### src/rtl/display_pkg.sv
// Shared page encodings for the display page multiplexer.
package display_pkg;

  localparam int PAGE_W = 2;

  typedef enum logic [PAGE_W-1:0] {
    PG_XY  = 2'd0,
    PG_SAD = 2'd1,
    PG_PC  = 2'd2,
    PG_WB  = 2'd3
  } page_e;

  // Pages rotate in order and wrap from PG_WB back to PG_XY.
  function automatic page_e next_page(input page_e p);
    return page_e'(p + 2'd1);
  endfunction

endpackage

### src/rtl/display_page_mux_if.sv
// Datapath-side values, page controls and display-side values of the page mux.
interface display_page_mux_if;
  import display_pkg::*;

  logic [31:0]       xCoord;
  logic [31:0]       yCoord;
  logic [31:0]       sad;
  logic [31:0]       PCResult;
  logic [31:0]       WritebackOutput;
  logic              Step;
  logic              Hold;
  logic [15:0]       LeftValue;
  logic [15:0]       RightValue;
  logic [PAGE_W-1:0] Page;

  modport master (
    output xCoord, yCoord, sad, PCResult, WritebackOutput, Step, Hold,
    input  LeftValue, RightValue, Page
  );

  modport slave (
    input  xCoord, yCoord, sad, PCResult, WritebackOutput, Step, Hold,
    output LeftValue, RightValue, Page
  );

endinterface

### src/rtl/display_page_mux_tick_prescaler.sv
// Free-running 0..TICK_DIV-1 counter producing a one-cycle tick at the top count.
// Freezes while en_i is low; restart_i forces the count back to zero.
module tick_prescaler #(
  parameter int unsigned TICK_DIV = 100000000
) (
  input  logic clk_i,
  input  logic rst_i,
  input  logic en_i,
  input  logic restart_i,
  output logic tick_o
);

  localparam int CW = $clog2(TICK_DIV);
  localparam logic [CW-1:0] LAST = CW'(TICK_DIV - 1);

  logic [CW-1:0] cnt_q;
  logic [CW-1:0] cnt_d;
  logic          at_last;

  assign at_last = (cnt_q == LAST);
  assign tick_o  = en_i & at_last;

  always_comb begin
    cnt_d = cnt_q;
    if (restart_i) begin
      cnt_d = '0;
    end else if (en_i) begin
      cnt_d = at_last ? '0 : cnt_q + CW'(1);
    end
  end

  always_ff @(posedge clk_i) begin
    if (rst_i) begin
      cnt_q <= '0;
    end else begin
      cnt_q <= cnt_d;
    end
  end

endmodule

### src/rtl/display_page_mux.sv
// Rotates the two four-digit display values through XY, SAD, PC and writeback pages.
// Pages advance on a prescaled tick (unless held) or on a manual Step rising edge.
module display_page_mux #(
  parameter int unsigned TICK_DIV = 100000000
) (
  input  logic              Clk,
  input  logic              Reset,
  display_page_mux_if.slave bus
);
  import display_pkg::*;

  page_e       page_q;
  page_e       page_d;
  logic        step_q;
  logic        step_edge;
  logic        tick;
  logic [15:0] left_q;
  logic [15:0] left_d;
  logic [15:0] right_q;
  logic [15:0] right_d;
  logic        unused_hi;

  // Coordinates only ever show their low halves.
  assign unused_hi = ^{bus.xCoord[31:16], bus.yCoord[31:16]};

  assign step_edge = bus.Step & ~step_q;

  tick_prescaler #(
    .TICK_DIV (TICK_DIV)
  ) u_prescaler (
    .clk_i     (Clk),
    .rst_i     (Reset),
    .en_i      (~bus.Hold),
    .restart_i (step_edge),
    .tick_o    (tick)
  );

  // A tick and a Step edge in the same cycle still advance by one page.
  always_comb begin
    page_d = page_q;
    if (tick || step_edge) begin
      page_d = next_page(page_q);
    end
  end

  always_comb begin
    left_d  = bus.sad[31:16];
    right_d = bus.sad[15:0];
    case (page_q)
      PG_XY: begin
        left_d  = bus.yCoord[15:0];
        right_d = bus.xCoord[15:0];
      end
      PG_SAD: begin
        left_d  = bus.sad[31:16];
        right_d = bus.sad[15:0];
      end
      PG_PC: begin
        left_d  = bus.PCResult[31:16];
        right_d = bus.PCResult[15:0];
      end
      PG_WB: begin
        left_d  = bus.WritebackOutput[31:16];
        right_d = bus.WritebackOutput[15:0];
      end
      default: begin
        left_d  = bus.yCoord[15:0];
        right_d = bus.xCoord[15:0];
      end
    endcase
  end

  always_ff @(posedge Clk) begin
    if (Reset) begin
      page_q  <= PG_XY;
      step_q  <= 1'b0;
      left_q  <= '0;
      right_q <= '0;
    end else begin
      page_q  <= page_d;
      step_q  <= bus.Step;
      left_q  <= left_d;
      right_q <= right_d;
    end
  end

  assign bus.Page       = page_q;
  assign bus.LeftValue  = left_q;
  assign bus.RightValue = right_q;

endmodule

### src/flat_wrapper.sv
// flat-port wrapper written by rule: the top's interface ports become plain ports
module display_page_mux_flat import display_pkg::*;
#(
  parameter int unsigned TICK_DIV = 100000000
)
  (Clk, Reset, bus_xCoord, bus_yCoord, bus_sad, bus_PCResult, bus_WritebackOutput, bus_Step, bus_Hold, bus_LeftValue, bus_RightValue, bus_Page);
  display_page_mux_if bus_i ();
  input  logic Clk;
  input  logic Reset;
  input wire logic [$bits(bus_i.xCoord)-1:0] bus_xCoord;
  input wire logic [$bits(bus_i.yCoord)-1:0] bus_yCoord;
  input wire logic [$bits(bus_i.sad)-1:0] bus_sad;
  input wire logic [$bits(bus_i.PCResult)-1:0] bus_PCResult;
  input wire logic [$bits(bus_i.WritebackOutput)-1:0] bus_WritebackOutput;
  input wire logic [$bits(bus_i.Step)-1:0] bus_Step;
  input wire logic [$bits(bus_i.Hold)-1:0] bus_Hold;
  output wire logic [$bits(bus_i.LeftValue)-1:0] bus_LeftValue;
  output wire logic [$bits(bus_i.RightValue)-1:0] bus_RightValue;
  output wire logic [$bits(bus_i.Page)-1:0] bus_Page;
  assign bus_i.xCoord = bus_xCoord;
  assign bus_i.yCoord = bus_yCoord;
  assign bus_i.sad = bus_sad;
  assign bus_i.PCResult = bus_PCResult;
  assign bus_i.WritebackOutput = bus_WritebackOutput;
  assign bus_i.Step = bus_Step;
  assign bus_i.Hold = bus_Hold;
  assign bus_LeftValue = bus_i.LeftValue;
  assign bus_RightValue = bus_i.RightValue;
  assign bus_Page = bus_i.Page;
  display_page_mux #(.TICK_DIV(TICK_DIV)) u_core (.Clk(Clk), .Reset(Reset), .bus(bus_i));
endmodule
### config.mk
export PLATFORM = asap7
export DESIGN_NAME = display_page_mux_flat
export DESIGN_NICKNAME = d
export VERILOG_FILES = /design/src/rtl/display_pkg.sv /design/src/rtl/display_page_mux_if.sv /design/src/rtl/display_page_mux_tick_prescaler.sv /design/src/rtl/display_page_mux.sv /design/src/flat_wrapper.sv
export SDC_FILE = /design/constraint.sdc
export NUM_CORES = 1
export LEC_CHECK = 0
export BUFFER_PORTS_ARGS = -buffer_cell BUFx2_ASAP7_75t_R
export CORE_MARGIN = 0.5
export CORE_UTILIZATION = 35
export CORNER = BC
export CTS_BUF_LIST = BUFx4_ASAP7_75t_R BUFx8_ASAP7_75t_R
export DETAILED_ROUTE_END_ITERATION = 7
export PLACE_DENSITY_LB_ADDON = 0.15
export SLEW_MARGIN = 25
export SYNTH_ARGS = -nofsm -noshare
export SYNTH_HDL_FRONTEND = slang
export SYNTH_HIERARCHICAL = 1
export SYNTH_MINIMUM_KEEP_SIZE = 0
export SYNTH_SLANG_ARGS = --single-unit
### constraint.sdc
# times in ps, capacitances in fF
create_clock -name Clk -period 620 [get_ports Clk]
set_clock_uncertainty 5 [all_clocks]
set_input_delay 62 -clock Clk [delete_from_list [all_inputs] [get_ports Clk]]
set_output_delay 62 -clock Clk [all_outputs]
set_load 0.5 [all_outputs]
==> run metrics, run 1 <==
Crit-path slowest cell=DFFHQNx1; final net count=726; Finish-stage setup viols=0; Vias/cell=just over 6; number of hold buffers added after CTS=0; CP delay by family, top=flip-flops; hold-critical path depth=2; Initial Util=0.3608; FFs w/ async S/R, synth=0; Synth Cell Area=54.21 µm²; Tot GR Track Use=0.07988; I/O pins=198; final worst path period share=0.5567; clock buffer count from CTS=9; final setup TNS=0 ps; M3 routed WL=493 µm; final wirelength=~1100 µm; post-cts sizing count=0; largest cells by area after synthesis=DFFHQNx1 (33%), AO211x2 (13%), AND2x2 (13%); maxcap violations=0; FF-to-FF path depth=3; H-tree depth=3; largest net degree at the start of global routing=68; worst reg2reg path startpoint=u_core/bus.Page[1]$_SDFFE_PP0P_; setup repair after global routing missed its margin=false; Clk pin slew, worst setup/hold paths=15 ps; Chip Width=13.45 µm; top-area cell type share of the netlist area=0.3335; post-route ant nets=0; Die Ht=13.45 µm; register bit total from synthesis=just over 60; Skew-Pair Late Insertion Delay=approximately 46 ps; hold_ws=27.42 ps; Leak=40.70 nW; share of cells above drive strength 1=0.6314; CP startpoint kind=register; Hold WC Path Type=in -> reg; Syn Area/Cell=about 0.13 µm²; Req. time, crit path=between 500 and 600 ps; final HPWL from detailed placement=879.6 µm; CTS Buffer Depth=2; CTS Root Cell=BUFx4; synth warn=34; Critical Path Fanout Max=35; Reg2Reg Capture Point=u_core/bus.RightValue[7]$_SDFF_PP0_; row cnt=45; area growth from synthesis to layout=26.55%; status=finished, final reports clean; fmax=2897 MHz; Slew @ Worst Pin=184.5 ps; max-slew violations=0; CP peak stage delay=106 ps; DRT M2 WL=433 µm; total setup buffers inserted after CTS=0; total power=378.4 µW; hold_sp=bus_Step; Net Count, Synth=between 500 and 600; commonest non-fill, non-tap cell in the layout=BUFx2; final worst path period need=345.2 ps; Yosys top cell by area=DFFHQNx1; CTS sink cnt=62; Peak VDD IR=0.001030 V; commonest non-fill, non-tap cells in the layout=BUFx2 (165), AND2x2 (80), DFFHQNx1 (62); cells along the critical path=INVx3 -> BUFx2; Overflow after GRT=0; Fill cells=813; Yosys cell types=26; CP arrival=between 200 and 300 ps; Slew HR=0.4234; full die area=180.8 µm²; count of input and output buffers=about 170; gp weighted congestion=0.5536; M4 Wirelength=approximately 100 µm; 1st-pass router iterations=3; Min-Delay Endpoint=u_core/step_q$_SDFF_PP0_; diode count=0; post-synthesis sequential area ratio=0.3335; CP bufs+invs=2; TritonCTS clock tree=done; Synth Instances=~400; first-pass GRT wire length=1830 µm; vias in the first global route=4185; most common flop cell mapped by yosys=DFFHQNx1; core area=approximately 150 µm²; reg-to-reg slack, setup=between 300 and 400 ps; WL per Instance=1.744 µm; vias post-DR=4097; CP Capture Type=output pin; Crit Path Class=reg -> out; DRC errors left=0; Cell Pwr Density=5516 mW/mm²; initial DRC count=81; final hold vios=0
metal layers:
| layer | vias up | share of wire | GRT usage |
|---|---|---|---|
| M7 | - | 0 | 0 |
| M6 | 0 | 0 | 0 |
| M5 | 0 | 0.10 | 0.05352 |
| M4 | 138 | 0.087 | 0.03644 |
| M3 | 246 | 0.43 | 0.1422 |
| M2 | 1986 | 0.38 | 0.1636 |
| M1 | 1727 | - | - |
final cells by class:
cell class                 instances  area [µm²]  share of cell area
tap                               90       2.624             0.03826
timing repair buffer             168       12.76              0.1860
multi-input combinational        280       31.81              0.4638
clock buffer                      11       1.196             0.01743
sequential                        62       18.08              0.2635
inverter                          41       1.837             0.02678
clock inverter                     5      0.2916            0.004251
Yosys cell counts (3+ instances only):
master	instances
AND2x2	80
AND3x1	11
AO211x2	31
AO21x1	34
BUFx2	14
BUFx3	11
BUFx4f	3
DFFHQNx1	62
INVx1	39
NAND2x1	10
NOR2x1	3
OA211x2	34
OAI21x1	6
OR2x2	10
OR3x1	18
OR4x1	18
OR5x1	6
XNOR2x2	4
XOR2x2	11
kinds of logic (layout without fill, tap and decap cells):
| group | count (synthesis) | in the layout | share of synthesized area |
|---|---|---|---|
| simple gates | 158 | 158 | 0.2641 |
| compound gates | 107 | 107 | 0.2784 |
| buf+inv | 70 | 225 | 0.07961 |
| flops | 62 | 62 | 0.3335 |
| xor+xnor | 15 | 15 | 0.04438 |
metrics by stage:
step                setup slack, ps  instances    util  cell area [µm²]
CTS                           279.0        655  0.4523            67.96
global route                  264.0        657  0.4566            68.60
detailed placement            329.9        639  0.4424            66.47
finish                        274.8        657  0.4566            68.60
global placement              334.7        639  0.4424            66.47
floorplan                     390.3        412       -            54.21
worst max-delay path by stage:
stage                                                  to  slack, ps  cells after the start                            start
after global placement                        bus_Page[1]        335                      2  u_core/bus.Page[1]$_SDFFE_PP0P_
after CTS                                     bus_Page[1]        279                      2  u_core/bus.Page[1]$_SDFFE_PP0P_
after global routing                          bus_Page[1]        264                      2  u_core/bus.Page[1]$_SDFFE_PP0P_
final                                         bus_Page[1]        275                      2  u_core/bus.Page[1]$_SDFFE_PP0P_
after detailed placement                      bus_Page[1]        330                      2  u_core/bus.Page[1]$_SDFFE_PP0P_
after floorplan           u_core/bus.Page[0]$_SDFFE_PP0P_        390                      8                         bus_Hold
flip-flops by register name (all words and copies together), names as in the netlist:
| name | flops |
|---|---|
| u_core/bus.RightValue | 16 |
| u_core/step_q | 1 |
| u_core/u_prescaler/cnt_q | 27 |
| u_core/bus.LeftValue | 16 |
| u_core/bus.Page | 2 |
power by group:
group | total, mW | leakage [nW] | switching [mW] | internal, mW
Combinational | 0.108 | 29.6 | 0.0383 | 0.0694
Clock | 0.103 | 1.08 | 0.0548 | 0.0480
Sequential | 0.168 | 10.0 | 0.00460 | 0.163
Power figures use the tool's default switching activity.
==> run 2: changes to the inputs <==
--- a/config.mk
+++ b/config.mk
@@ -5,6 +5,7 @@
 export SDC_FILE = /design/constraint.sdc
 export NUM_CORES = 1
 export LEC_CHECK = 0
+export ABC_AREA = 1
 export BUFFER_PORTS_ARGS = -buffer_cell BUFx2_ASAP7_75t_R
 export CORE_MARGIN = 0.5
 export CORE_UTILIZATION = 35
==> constraint.sdc (replaced) <==
# times in ps, capacitances in fF
create_clock -name Clk -period 355 [get_ports Clk]
set_clock_uncertainty 5 [all_clocks]
set_input_delay 35.5 -clock Clk [delete_from_list [all_inputs] [get_ports Clk]]
set_output_delay 35.5 -clock Clk [all_outputs]
set_load 0.5 [all_outputs]
==> run 2 against run 1 <==
  * Worst setup slack got worse by 160 ps
  * Critical path type is now reg -> reg
  * Die area increased by 28%
  * Sequential share of layout area decreased by 5.2 points
  * Final cell count increased by 41%
  * Synthesized cell count increased by 61%
  * Routed wire length increased by 30%
  * Design area increased by 25%
  * Synthesized area increased by 31%
  * First-iteration DRC count decreased by 16%
  * Utilization decreased by 2.5 points
  * Largest power group unchanged
==> run metrics, run 2 <==
status=finished, final reports clean; post-route cell area=85.75 µm²; I/O pins=between 150 and 200; total setup buffers inserted after CTS=0; final HPWL from detailed placement=1185 µm; main combinational cell family by area after synthesis=simple AND/OR/NAND/NOR gates; Fill cells=roughly 1100; Final Non-Filler Cells=~930; initial DRC count=68; Vias/cell=5.779; Req. time, crit path=383 ps; final setup TNS=0 ps; CTS sink cnt=62; count of input and output buffers=165; max reg flops=27; 1st-pass router iterations=3; final wirelength=approximately 1500 µm; most common flop cell mapped by yosys=DFFHQNx1; final net count=980; register bit total from synthesis=62; Synth top cells by count=NOR2x1 (172), INVx1 (160), DFFHQNx1 (62); vias in the first global route=5569; post-synthesis sequential area ratio=0.2547; full die area=~230 µm²; share of cells above drive strength 1=0.2704; Crit-path slowest cell=DFFHQNx2; sequential standard cell area=between 15 and 20 µm²; DRT M2 WL=583 µm; dpl cells=between 900 and 1000; clock buffer count from CTS=9; Leak=45.05 nW; vias post-DR=5346; commonest non-fill, non-tap cell in the layout=NOR2x1; Hold WC Path Type=in -> reg; maxcap violations=0; setup repair after global routing missed its margin=false; row cnt=52; FFs w/ async S/R, synth=0; max-slew violations=0; Slew HR=0.5549; Biggest register=u_core/u_prescaler/cnt_q; core area=198.6 µm²; DP Area=roughly 84 µm²; post-cts sizing count=0; xor/xnor share of the synthesized area=0.006779; Yosys cell types=25; Cell Pwr Density=between 8000 and 9000 mW/mm²; CP delay by family, top=flip-flops; post-route ant nets=0; final worst path period share=0.6756; largest cells by area after synthesis=DFFHQNx1 (25%), NOR2x1 (21%), NOR3x1 (10%); CP startpoint kind=register; CP arrival=around 270 ps; area growth from synthesis to layout=20.81%; CTS Buffer Depth=2; Clk pin slew, worst setup/hold paths=17 ps; Overflow after GRT=0; first-pass GRT wire length=2431 µm; Slew @ Worst Pin=142.4 ps; DRC errors left=0; top-area cell type share of the netlist area=0.2547; M4 Wirelength=99 µm; Peak VDD IR=0.002175 V; Crit Path Class=reg -> reg; M3 routed WL=693 µm; adder-cell share of the synthesized area=0; CTS Root Cell=BUFx4; fmax=4170 MHz; area of the multi-input gates=42.78 µm²; Syn Area/Cell=0.1072 µm²; cells along the critical path=BUFx3 -> AND3x1 -> NOR2x1 -> AOI21x1; final worst path period need=239.8 ps; CP Capture Type=register; Synth Instances=between 600 and 700; Die Ht=15.24 µm; gp weighted congestion=0.5546; Initial Util=0.3573; cell with the most instances after synthesis=NOR2x1; WL per Instance=approximately 1.6 µm; Synth Cell Area=~71 µm²; Skew-Pair Late Insertion Delay=47 ps; final hold vios=0; Chip Width=15.24 µm; synth warn=34; largest net degree at the start of global routing=66; CP peak stage delay=88 ps; CP bufs+invs=1; TritonCTS clock tree=done; H-tree depth=3; Finish-stage setup viols=0; Net Count, Synth=826; commonest non-fill, non-tap cells in the layout=NOR2x1 (172), BUFx2 (168), INVx1 (160); Compound-Gate Fraction of Synth Area=0.1099; Tot GR Track Use=0.08239; Yosys top cell by area=DFFHQNx1; simple logic cell fraction of the synthesized area=0.4860; diode count=0; Critical Path Fanout Max=41
[run 2: worst reg2reg max path: stages (launching register included)]
cell and delay, ps:
DFFHQNx2 88, BUFx3 65, AND3x1 48, NOR2x1 11
AOI21x1 9
[run 2: area by class of cell]
class | instances | area share
timing repair buffer | 172 | 0.1483
clock inverter | 2 | 0.001700
inverter | 162 | 0.08366
clock buffer | 14 | 0.02091
tap | 104 | 0.03537
sequential | 62 | 0.2112
multi-input combinational | 409 | 0.4989
[run 2: metal layers]
metal,part of all wire,track usage
M2,0.39,0.1687
M3,0.47,0.1606
M4,0.066,0.03128
M5,0.077,0.04336
M6,0,0
M7,0,0
[run 2: path summary, 6_finish.rpt]
| kind | slack (ps) | to | from | cells past startpoint |
|---|---|---|---|---|
| min | 8 | u_core/bus.RightValue[13]$_SDFF_PP0_ | bus_WritebackOutput[13] | 5 |
| max | 115 | u_core/bus.LeftValue[13]$_SDFF_PP0_ | u_core/bus.Page[1]$_SDFFE_PP0P_ | 4 |
| max reg2reg | 115 | u_core/bus.LeftValue[13]$_SDFF_PP0_ | u_core/bus.Page[1]$_SDFFE_PP0P_ | 4 |
| min reg2reg | 40 | u_core/u_prescaler/cnt_q[12]$_SDFFE_PP0P_ | u_core/u_prescaler/cnt_q[12]$_SDFFE_PP0P_ | 1 |
[run 2: cells by family (layout without fill, tap and decap cells)]
kind of cell,after synthesis,count (layout)
AND/OR/NAND/NOR,338,338
buffers and inverters,191,350
AO/OA/AOI/OAI,68,68
flip-flops,62,62
XOR/XNOR,3,3
[run 2: power breakdown]
| part | switching [mW] | leakage (nW) | internal, mW |
|---|---|---|---|
| clock network | 0.100 | 1.54 | 0.126 |
| logic | 0.0982 | 33.4 | 0.0838 |
| registers | 0.0105 | 10.1 | 0.283 |
[run 2: timing repair]
item / 4_1_cts / 5_1_grt
endpoints found under the setup margin: 0 / 0
hold buffers: 2 / 1
endpoints found under the hold margin: 2 / 1
[run 2: metrics by stage]
step	hold slack [ps]	total power [mW]	utilization	setup WS (ps)
floorplan	32.65	0.4327	-	165.2
global placement	39.17	0.4849	0.4208	111.5
detailed placement	39.69	0.4858	0.4208	109.3
CTS	0.4324	0.7081	0.4313	113.6
global route	4.835	0.7267	0.4317	103.5
finish	7.669	0.7016	0.4317	115.2
==> run 3: changes to the inputs <==
--- a/config.mk
+++ b/config.mk
@@ -5,7 +5,7 @@
 export SDC_FILE = /design/constraint.sdc
 export NUM_CORES = 1
 export LEC_CHECK = 0
-export ABC_AREA = 1
+export ABC_AREA = 0
 export BUFFER_PORTS_ARGS = -buffer_cell BUFx2_ASAP7_75t_R
 export CORE_MARGIN = 0.5
 export CORE_UTILIZATION = 35
==> constraint.sdc (replaced) <==
# times in ps, capacitances in fF
create_clock -name Clk -period 210 [get_ports Clk]
set_clock_uncertainty 5 [all_clocks]
set_input_delay 21 -clock Clk [delete_from_list [all_inputs] [get_ports Clk]]
set_output_delay 21 -clock Clk [all_outputs]
set_load 0.5 [all_outputs]
==> run 3 against run 2 <==
  * Global-route usage down 0.12 points
  * Sequential power grew 67%
  * Worst setup slack got worse by 110 ps
  * Critical path depth rose by 2
  * Power rose by 63%
  * Design area is 15% lower
  * Routed wire length decreased by 21%
  * Final cell count shrank 24%
  * Critical endpoint is now u_core/u_prescaler/cnt_q[22]$_SDFFE_PP0P_
  * Largest power group unchanged
  * Non-clock buffer count rose by 46
  * Count of clock-buffer cells in the layout fell by 2
==> run metrics, run 3 (synthesis gave the netlist of run 1 again) <==
Slew HR=0.6223; final HPWL from detailed placement=914.4 µm; Chip Width=between 10 and 15 µm; Vias/cell=6.140; DP Area=69.21 µm²; P_sw=slightly below 300 µW; Tot GR Track Use=0.08115; count of input and output buffers=about 170; Die Ht=around 13 µm; Cell Pwr Density=15770 mW/mm²; final setup TNS=0 ps; Biggest register=u_core/u_prescaler/cnt_q; WL per Instance=1.659 µm; commonest non-fill, non-tap cells in the layout=BUFx2 (188), AND2x2 (80), DFFHQNx1 (61); Finished Core Util=0.4827; Critical Path Fanout Max=11; initial DRC count=29; hold_ws=roughly 2.6 ps; diode count=0; Hold WC Path Type=in -> reg; Clk pin slew, worst setup/hold paths=16 ps; TritonCTS clock tree=done; core area=150.2 µm²; Clock Power Share=0.284; Peak VDD IR=0.003605 V; final hold vios=0; CP startpoint kind=register; vias in the first global route=4323; clock buffer count from CTS=9; setup repair after global routing missed its margin=false; CTS sink cnt=62; commonest non-fill, non-tap cell in the layout=BUFx2; Req. time, crit path=around 250 ps; Overflow after GRT=0; gp weighted congestion=~0.54; final worst path period share=0.9789; 1st-pass router iterations=3; Crit Path Class=reg -> reg; DRC errors left=0; Finish-stage setup viols=0; vias post-DR=4341; max-slew violations=0; internal power=between 800 and 900 µW; full die area=180.8 µm²; Leak=45.49 nW; maxcap violations=0; final worst path period need=205.6 ps; Initial Util=0.3608; H-tree depth=3; Slew @ Worst Pin=120.9 ps; final wirelength=1173 µm; Skew-Pair Late Insertion Delay=46 ps; CP Capture Type=register; post-route ant nets=0; Net Sw Frac=0.2549; combinational cell fraction of total power=0.287; CTS Buffer Depth=2; CTS Root Cell=BUFx4; I/O pins=198; final net count=776; row cnt=45; total setup buffers inserted after CTS=0; CP arrival=243 ps; post-route cell area=about 73 µm²; status=finished, final reports clean; fmax=4865 MHz; register share of total power=0.429; area growth from synthesis to layout=33.78%; largest net degree at the start of global routing=66; share of cells above drive strength 1=0.6661; first-pass GRT wire length=1870 µm; max reg flops=27
## run 3: cell types whose count changed in the layout (fill, tap and decap cells not counted), sizes merged, moves of 29 or more
cell	change
INV	-119
NOR2	-173
AO211	+31
AO21	+29
NAND2	-37
NOR3	-45
AND2	+69
AND3	-29
BUF	+44
OA211	+33
AOI21	-43
## run 3: path summary, 6_finish.rpt
check                                                 start                                   endpoint  slack, ps  cells past startpoint
hold / removal                      bus_WritebackOutput[15]       u_core/bus.RightValue[15]$_SDFF_PP0_          3                      3
hold reg to reg   u_core/u_prescaler/cnt_q[19]$_SDFFE_PP0P_  u_core/u_prescaler/cnt_q[19]$_SDFFE_PP0P_         37                      1
setup reg to reg   u_core/u_prescaler/cnt_q[3]$_SDFFE_PP0P_  u_core/u_prescaler/cnt_q[22]$_SDFFE_PP0P_          4                      6
setup / recovery   u_core/u_prescaler/cnt_q[3]$_SDFFE_PP0P_  u_core/u_prescaler/cnt_q[22]$_SDFFE_PP0P_          4                      6
## run 3: area by class of cell
cell class	instances	area (µm²)
well taps	90	2.624
repair buffers	218	16.50
fillers	782	77.73
multi-input cells	280	31.84
flip-flops and latches	62	18.09
clock buffers	12	1.371
inverters	41	1.837
clock inverters	4	0.2479
## run 3: metrics by stage
step / setup WS (ps) / total power, mW / instances
after floorplan: -9.421 / 0.7348 / 412
after global placement: -0.4291 / 0.8260 / 668
after detailed placement: -0.8529 / 0.8276 / 668
after CTS: 1.237 / 1.147 / 689
after global routing: 1.154 / 1.183 / 707
final: 4.430 / 1.144 / 707
## run 3: power groups by stage
stage / Sequential [mW] / Clock [mW] / Combinational, mW
2_1_floorplan: 0.505 / 0 / 0.230
3_3_place_gp: 0.506 / 0 / 0.320
3_5_place_dp: 0.506 / 0 / 0.322
4_1_cts: 0.491 / 0.332 / 0.324
5_1_grt: 0.491 / 0.346 / 0.346
6_report: 0.491 / 0.325 / 0.328
## run 3: what timing repair did
| item | 4_1_cts | 5_1_grt |
|---|---|---|
| resized for setup | 0 | 1 |
| hold buffers | 5 | 18 |
| setup endpoints to repair | 0 | 2 |
| hold endpoints to repair | 4 | 18 |
## run 3: per-layer routing
metal | vias to the layer above | wire length, µm | share of wire | track usage
M1 | 1827 | - | - | -
M2 | 2117 | 443 | 0.38 | 0.1651
M3 | 262 | 521 | 0.44 | 0.1492
M4 | 133 | 99 | 0.084 | 0.03311
M5 | 2 | 109 | 0.093 | 0.05329
M6 | 0 | 0 | 0 | 0
M7 | - | 0 | 0 | 0
## run 3: critical path, cell delays in order (launching register included)
cell	delay [ps]
DFFHQNx1	39
OR4x1	37
OR2x2	22
OR4x1	31
BUFx3	18
OA21x2	27
AND2x2	21
